`src/rtl/dmem_io_pkg.sv`:
```
// ============================================================================
// dmem_io_pkg : IO map addresses and input-port bit positions for dmem_io_ctrl
// Revision    : 1.0
// ============================================================================
`default_nettype none

package dmem_io_pkg;

    localparam logic [15:0] ADDR_DISPLAY = 16'hfff8;
    localparam logic [15:0] ADDR_LED     = 16'hfffa;
    localparam logic [15:0] ADDR_TIMER   = 16'hfffc;
    localparam logic [15:0] ADDR_INPUT   = 16'hfffe;
    localparam int          STICKY_BIT   = 15;

endpackage

`default_nettype wire

```
`src/rtl/io_debounce.sv`:
```
// ============================================================================
// io_debounce : two-flop synchroniser followed by a consecutive-cycle debouncer
// Revision    : 1.0
// ============================================================================
`default_nettype none

module io_debounce #(
    parameter int DEBOUNCE_CYCLES = 4
) (
    input  logic clock,
    input  logic reset_n,
    input  logic raw,
    output logic db
);

    localparam int CNT_W = $clog2(DEBOUNCE_CYCLES + 1);

    logic             sync1;
    logic             sync2;
    logic [CNT_W-1:0] cnt;

    always_ff @(posedge clock or negedge reset_n) begin
        if (!reset_n) begin
            sync1 <= 1'b0;
            sync2 <= 1'b0;
            cnt   <= '0;
            db    <= 1'b0;
        end else begin
            sync1 <= raw;
            sync2 <= sync1;
            // a single cycle of agreement restarts the stability count
            if (sync2 == db) begin
                cnt <= '0;
            end else if (cnt == CNT_W'(DEBOUNCE_CYCLES - 1)) begin
                db  <= sync2;
                cnt <= '0;
            end else begin
                cnt <= cnt + 1'b1;
            end
        end
    end

endmodule

`default_nettype wire

```
`src/rtl/dmem_io_ctrl.sv`:
```
// ============================================================================
// dmem_io_ctrl : registered data memory plus memory-mapped board IO behind a
//                req/ready/rvalid port with one-cycle load latency
// Revision     : 1.0
// ============================================================================
`default_nettype none

module dmem_io_ctrl
    import dmem_io_pkg::*;
#(
    parameter int DATA_W          = 16,
    parameter int ADDR_W          = 16,
    parameter int MEM_WORDS       = 128,
    parameter int SW_COUNT        = 2,
    parameter int DEBOUNCE_CYCLES = 4,
    parameter int LED_W           = 8
) (
    input  logic                clock,
    input  logic                reset_n,
    input  logic                req,
    input  logic                write,
    input  logic [ADDR_W-1:0]   addr,
    input  logic [DATA_W-1:0]   wdata,
    output logic                ready,
    output logic                rvalid,
    output logic [DATA_W-1:0]   rdata,
    output logic [6:0]          io_display,
    output logic [LED_W-1:0]    io_led,
    input  logic [SW_COUNT-1:0] io_sw,
    input  logic                io_pb
);

    localparam int IDX_W = $clog2(MEM_WORDS);

    logic [DATA_W-1:0]   mem [MEM_WORDS];
    logic [ADDR_W-1:0]   word_addr;
    logic                unused_addr_lsb;
    logic [IDX_W-1:0]    mem_idx;
    logic                accept;
    logic                wr_acc;
    logic                rd_acc;
    logic                hit_mem;
    logic                hit_disp;
    logic                hit_led;
    logic                hit_timer;
    logic                hit_input;
    logic [SW_COUNT-1:0] sw_db;
    logic                pb_db;
    logic                pb_prev;
    logic                sticky;
    logic [DATA_W-1:0]   timer;
    logic [DATA_W-1:0]   in_word;
    logic [DATA_W-1:0]   rd_val;

    assign word_addr       = {addr[ADDR_W-1:1], 1'b0};
    assign unused_addr_lsb = addr[0];
    assign mem_idx         = addr[IDX_W:1];

    assign accept = req & ready;
    assign wr_acc = accept & write;
    assign rd_acc = accept & ~write;

    assign hit_mem   = word_addr < ADDR_W'(2 * MEM_WORDS);
    assign hit_disp  = word_addr == ADDR_W'(ADDR_DISPLAY);
    assign hit_led   = word_addr == ADDR_W'(ADDR_LED);
    assign hit_timer = word_addr == ADDR_W'(ADDR_TIMER);
    assign hit_input = word_addr == ADDR_W'(ADDR_INPUT);

    generate
        for (genvar i = 0; i < SW_COUNT; i++) begin : g_sw
            io_debounce #(.DEBOUNCE_CYCLES(DEBOUNCE_CYCLES)) u_sw_db (
                .clock   (clock),
                .reset_n (reset_n),
                .raw     (io_sw[i]),
                .db      (sw_db[i])
            );
        end
    endgenerate

    io_debounce #(.DEBOUNCE_CYCLES(DEBOUNCE_CYCLES)) u_pb_db (
        .clock   (clock),
        .reset_n (reset_n),
        .raw     (io_pb),
        .db      (pb_db)
    );

    always_comb begin
        in_word               = '0;
        in_word[SW_COUNT-1:0] = sw_db;
        in_word[SW_COUNT]     = pb_db;
        in_word[STICKY_BIT]   = sticky;
    end

    always_comb begin
        rd_val = '0;
        if (hit_mem) begin
            rd_val = mem[mem_idx];
        end else if (hit_disp) begin
            rd_val = DATA_W'(io_display);
        end else if (hit_led) begin
            rd_val = DATA_W'(io_led);
        end else if (hit_timer) begin
            rd_val = timer;
        end else if (hit_input) begin
            rd_val = in_word;
        end
    end

    // storage array is deliberately left out of reset
    always_ff @(posedge clock) begin
        if (wr_acc && hit_mem) begin
            mem[mem_idx] <= wdata;
        end
    end

    always_ff @(posedge clock or negedge reset_n) begin
        if (!reset_n) begin
            ready      <= 1'b1;
            rvalid     <= 1'b0;
            rdata      <= '0;
            io_display <= '0;
            io_led     <= '0;
            timer      <= '0;
            sticky     <= 1'b0;
            pb_prev    <= 1'b0;
        end else begin
            // ready only drops during the rvalid cycle, so a load blocks one slot
            rvalid <= rd_acc;
            ready  <= ~rd_acc;
            if (rd_acc) begin
                rdata <= rd_val;
            end
            if (wr_acc && hit_disp) begin
                io_display <= wdata[6:0];
            end
            if (wr_acc && hit_led) begin
                io_led <= wdata[LED_W-1:0];
            end
            timer   <= (wr_acc && hit_timer) ? wdata : timer + 1'b1;
            // a press on the clearing edge wins over the clear
            sticky  <= (pb_db & ~pb_prev) | (sticky & ~(rd_acc & hit_input));
            pb_prev <= pb_db;
        end
    end

endmodule

`default_nettype wire

```
`config.mk`:
```
export PLATFORM = ihp-sg13g2
export DESIGN_NAME = dmem_io_ctrl
export DESIGN_NICKNAME = d
export VERILOG_FILES = /design/src/rtl/dmem_io_pkg.sv /design/src/rtl/io_debounce.sv /design/src/rtl/dmem_io_ctrl.sv
export SDC_FILE = /design/constraint.sdc
export NUM_CORES = 2
export LEC_CHECK = 0
export BUFFER_PORTS_ARGS = -buffer_cell sg13g2_buf_4
export CORE_MARGIN = 25
export CORE_UTILIZATION = 40
export DETAILED_ROUTE_END_ITERATION = 7
export PLACE_DENSITY = 0.61
export SYNTH_ARGS = -nofsm -noshare
export SYNTH_HDL_FRONTEND = slang
export SYNTH_SLANG_ARGS = --single-unit
```
`constraint.sdc`:
```
create_clock -name clock -period 1.75 [get_ports clock]
set_clock_uncertainty 0.15 [all_clocks]
set_input_delay 0.4375 -clock clock [delete_from_list [all_inputs] [get_ports clock]]
set_output_delay 0.4375 -clock clock [all_outputs]
set_load 0.05 [all_outputs]
```
== Word-level counts from Yosys, hierarchy flattened ==
Memory sizes are Yosys's and may differ from the RTL's.
Cells that the tools add are included.
Word-level totals
  flip-flop bits (word level): 69
  bits in writable memories: 2048
  bits of input ports: 39
  output and inout bits: 33
  logic and storage cells: 71
  memories kept: 1
Cells by class
  add/subtract/negate cells: 4
  $lt $le $gt $ge: 1
  equality and inequality tests: 10
  multiplexer cells: 14
  bitwise operators: 14
  reductions and logical operators: 7
Memory list
  mem: words 128, bits a word 16, rd ports 1, clocked after Yosys merged registers in 0, wr ports 1, line dmem_io_ctrl.sv:35  | logic [DATA_W-1:0] mem [MEM_WORDS];
Operator list (count)
  $mux W16: 6
  $eq A15 B15 Y1 const B: 4
  $mux W3: 6
  $add A16 B1 Y16 const B: 1
  $lt A16 B9 Y1 const B: 1
  $add A3 B1 Y3 const B: 3
  $eq A3 B2 Y1 const B: 3
  $not A1 Y1: 7
  $and A1 B1 Y1: 6
  $reduce_and A2 Y1: 3
  $logic_and A1 B1 Y1: 4
  $eq A1 B1 Y1: 3
  $mux W1: 2
  $or A1 B1 Y1: 1

== Longest topological paths before layout ==
  depth in word-level cells: 6
  depth in mapped cells: 12

== Modules after synthesis ==
Synthesis repeated with hierarchy kept, for this count alone.
Unflattened totals
  cell total of the unflattened synthesis: 7712
  area total of the unflattened synthesis: 186134.9 um^2
Modules (own cells, without submodules)
  dmem_io_ctrl: times used 1, cells each 7667, area an instance 184959.2 um^2, seq. area each 102827.5 um^2
  io_debounce: times used 3, cells each 15, area an instance 391.9 um^2, seq. area each 293.9 um^2

== Worst setup path before layout ==
OpenSTA, ideal clock, no wires.
  path kind: in2reg
  start: input port addr[15]
  end: memory mem[65][10]
  data arrival time: 1.521 ns
  data required time: 1.482 ns
  slack: -0.039 ns
  stages on the path: 11
  path through: nor4_2 nand2_2 or2_1 buf_8 buf_16 nor3_2 buf_8 nand2_2 buf_4 buf_8 mux2_1
On the way
  word-level cells in the longest chain between the ends: 4
Ends and longest elaborated chain
  start, declared: line dmem_io_ctrl.sv:22  | input logic [ADDR_W-1:0] addr,
  $lt A16 B9 Y1: line dmem_io_ctrl.sv:63  | assign hit_mem = word_addr < ADDR_W'(2 * MEM_WORDS);
  $logic_and A1 B1 Y1: line dmem_io_ctrl.sv:111  | if (wr_acc && hit_mem) begin
  $mux W1: line dmem_io_ctrl.sv:111
  $mux W1 (not written as such): line dmem_io_ctrl.sv:112  | mem[mem_idx] <= wdata;
  end, declared: line dmem_io_ctrl.sv:35
Every way passes these cells.

== Worst setup path after layout ==
  start: input port addr[5]
  end: register rdata[8]
On the way
  word-level cells in the longest chain between the ends: 5
  elaborated cells between the ends (all ways): 9
  those cells by class: order compare: 1; eq/ne: 3; mux: 4; memory: 1
Ends and longest elaborated chain
  parallel branches: the longest is 4 deep, another holds $mem_v2 Z128 W16
  $mux W16 *: line dmem_io_ctrl.sv:96  | if (hit_mem) begin
  end signal, assigned: line dmem_io_ctrl.sv:131  | rdata <= rd_val;
  end, declared: line dmem_io_ctrl.sv:26  | output logic [DATA_W-1:0] rdata,
Mark *: on every way between the ends.
A chain may end at the register's enable or synchronous reset.

==> flow_metrics.env <==
export IMPL_path_cells="buf_4, buf_1, and2_2, buf_8, buf_4, buf_2, o21ai_1, nor4_2, nor4_2, mux4_1, o21ai_1"
export IMPL_clk_path_buf_depth=4
export IMPL_period_needed_ns=2.02
export IMPL_dominantRegCellSynth="dfrbpq_1"
export IMPL_cts_tree="done"
export IMPL_drtAntennaViolNets=0
export IMPL_ios=72
export IMPL_violations="fanout limit, setup timing"
export IMPL_worstHoldStart="u_pb_db.sync1$_DFF_PN0_"
export IMPL_synth_seq_cells=2117
export IMPL_vias_per_cell=5.86
export IMPL_core_um2=465000
export IMPL_timing_rr_start="ready$_DFF_PN1_"
export IMPL_drt_first_pass_iters=5
export IMPL_holdCritPathClass="reg2reg"
export IMPL_hpwl_um=327000
export IMPL_synth_avg_cell_area_um2=24.3
export IMPL_numCtsBuffers=346
export IMPL_min_delay_worst_endpoint="u_pb_db.sync2$_DFF_PN0_"
export IMPL_power_mw=118
export IMPL_clk_latency_ns=0.48
export IMPL_path_clk_slew_ns=0.02
export IMPL_cp_end_kind="flip-flop"
export IMPL_cts_root_buf="buf_16"
export IMPL_cpMaxStageDelayCell="nor4_2"
export IMPL_yosys_area_top_type="dfrbpq_1"
export IMPL_reg2regPathDepth=10
export IMPL_arrival_ns=2.20
export IMPL_port_buffers=70
export IMPL_start_kind="primary input"
export IMPL_drv_cap=0
export IMPL_die_w_um=734
export IMPL_crit_type="in2reg"
export IMPL_worstPathMaxFanout=7
export IMPL_route_detailed_drc=0
export IMPL_nWellTaps=0
export IMPL_post_route_period_util=1.15
export IMPL_r2r_end="mem[11][11]$_DFFE_PP_"
export IMPL_drt_initial_drc_count=2949
export IMPL_wl_metal4_um=6030
export IMPL_required_ns=1.93
export IMPL_reg2reg_slack_ns=-0.02
export IMPL_worst_pin_slew_ns=0.678
export IMPL_area_growth_pct=26.7
export IMPL_finalHoldViolations=0
export IMPL_slew_violations=0
export IMPL_syn_area_um2=187000
export IMPL_max_freq_mhz=495
export IMPL_initial_core_util=0.403
export IMPL_fp_row_count=180
export IMPL_top_layer_used="Metal5"
export IMPL_htreeDepth=6
export IMPL_synth_top_area_frac=0.554
export IMPL_wl_metal3_um=201000
export IMPL_maxSlewHeadroom=0.729
export IMPL_final_setup_viol_count=1865
export IMPL_drv_fanout=1
export IMPL_gp_congestion=0.504
export IMPL_setup_ws_ns=-0.268
export IMPL_grtUsageTotal=0.0986
export IMPL_yosysSeqAreaShare=0.554
export IMPL_drive_above_1_share=0.177
export IMPL_synth_area_leaders="dfrbpq_1 55%, mux2_1 30%, buf_8 3.0%"
export IMPL_power_leakage_nw=16200
export IMPL_yosys_cell_types_count=34
export IMPL_max_stage_delay_ns=0.32
export IMPL_wl_per_cell_um=38.0
export IMPL_wl_um=424000
export IMPL_die_h_um=734
export IMPL_grt_pass1_vias=72000
export IMPL_grt_pass1_wl_um=605000
export IMPL_status="complete, but fails checks"
export IMPL_grt_overflow=0
export IMPL_n_antenna_cell=0
export IMPL_synthCells=7710
export IMPL_ir_drop_v=0.0131
export IMPL_holdPathStages=0
export IMPL_grt_max_degree=17
export IMPL_vias=65300
export IMPL_setup_tns_ns=-121.11
export IMPL_antenna_found_initial=15
export IMPL_wl_metal2_um=215000
export IMPL_rsz0062_at_grt="true"
export IMPL_power_density_nw_per_um2=498
export IMPL_dieArea_um2=539000
export IMPL_ys_warn_count=1
export IMPL_layout_nets=11200
export IMPL_clkSinkCount=2117
[layout by cell type (no fill, tap or decap), types with 2 or more instances in the layout]
cell type,netlist,layout
nand4_1,9,9
tiehi,1,2048
nand3_1,16,16
dfrbpq_1,2117,2113
buf_2,103,372
nor4_2,11,186
mux2_2,0,3
dfrbpq_2,0,4
xor2_1,9,9
and2_1,8,7
buf_1,268,619
buf_4,232,335
inv_1,6,6
nor2_1,757,717
buf_16,3,497
a21oi_1,15,15
mux4_1,39,39
nor2_2,1,41
nand2b_1,8,6
or2_1,5,5
mux2_1,3054,3051
nand2_1,84,56
a22oi_1,20,20
buf_8,240,405
nand2b_2,0,2
dlygate4sd3_1,0,9
and4_1,2,2
xnor2_1,12,12
o21ai_1,280,280
nor2b_2,2,5
nand3b_1,2,2
nand2_2,83,111
nor4_1,305,130
nor3_2,12,12
[layer usage]
metal	vias up	GRT usage
Metal1	33800	-
Metal2	30700	0.224
Metal3	740	0.173
Metal4	29	0.000990
Metal5	-	0.000554
[flip-flops by register name (all words and copies together) (netlist names)]
name	cells
u_pb_db.db	1
io_led	8
g_sw.u_sw_db.sync1	2
rvalid	1
rdata	16
ready	1
mem	2048
sticky	1
g_sw.u_sw_db.db	2
u_pb_db.cnt	3
io_display	7
pb_prev	1
g_sw.u_sw_db.cnt	6
u_pb_db.sync2	1
g_sw.u_sw_db.sync2	2
u_pb_db.sync1	1
timer	16
[metrics by stage]
| step | utilization | instance area [µm²] | setup WS, ns | hold WS [ns] | instances |
|---|---|---|---|---|---|
| final | 0.510 | 237000 | -0.268 | 0.0449 | 11100 |
| after global routing | 0.510 | 237000 | -0.179 | 0.0471 | 11100 |
| after CTS | 0.502 | 234000 | -0.0873 | 0.0125 | 11100 |
| after detailed placement | 0.458 | 213000 | -1.46 | 0.0365 | 10700 |
| after global placement | 0.458 | 213000 | -1.42 | 0.0415 | 10700 |
| after floorplan | - | 204000 | -0.00536 | 0.0336 | 9757 |
[cell usage after synthesis, types with 20 or more instances]
cell         n
mux2_1    3054
dfrbpq_1  2117
nor2_1     757
nor4_1     305
o21ai_1    280
buf_1      268
buf_8      240
buf_4      232
buf_2      103
nand2_1     84
nand2_2     83
mux4_1      39
a22oi_1     20
[worst max-delay path, delay by kind of cell]
kind / cells / cell delay, ns
compound gates: 2 / 0.19
simple gates: 3 / 0.68
buf+inv: 5 / 0.57
mux: 1 / 0.30
[cells by family after synthesis]
kind of cell	synth area share
flip-flops	0.554
multiplexers	0.304
AO/OA/AOI/OAI	0.0155
other	0.0000388
XOR/XNOR	0.00163
AND/OR/NAND/NOR	0.0606
buffers and inverters	0.0645
[power breakdown]
part / internal (mW) / total (mW) / switching [mW]
Sequential: 65.8 / 65.9 / 0.116
Clock: 31.0 / 46.7 / 15.6
Combinational: 2.30 / 5.56 / 3.26
Total: 99.1 / 118 / 19.0
[cell type report]
class	instances	area, µm²
timing repair buffer	1863	28000
fill	24400	228000
clock buffer	374	16900
tie	2048	14900
multi-input combinational	4740	73600
sequential	2117	104000
inverter	6	32.7
[worst max path at each step]
stage	cells past startpoint	slack (ns)	to	from
global route	12	-0.18	rdata[8]$_DFFE_PN0P_	addr[2]
detailed placement	14	-1.46	rdata[3]$_DFFE_PN0P_	addr[3]
global placement	14	-1.42	rdata[2]$_DFFE_PN0P_	addr[1]
finish	11	-0.27	rdata[8]$_DFFE_PN0P_	addr[5]
CTS	13	-0.09	rdata[8]$_DFFE_PN0P_	addr[1]
floorplan	10	-0.005	mem[17][10]$_DFFE_PP_	addr[9]
[what timing repair did]
action	in CTS	in global routing
gates cloned	0	0
setup endpoints to repair	836	798
pin swaps	58	95
setup buffers	58	62
gates resized for setup	340	350
hold buffers	9	0
hold endpoints to repair	22	0
No activity file was read; power rests on OpenSTA's default activity.
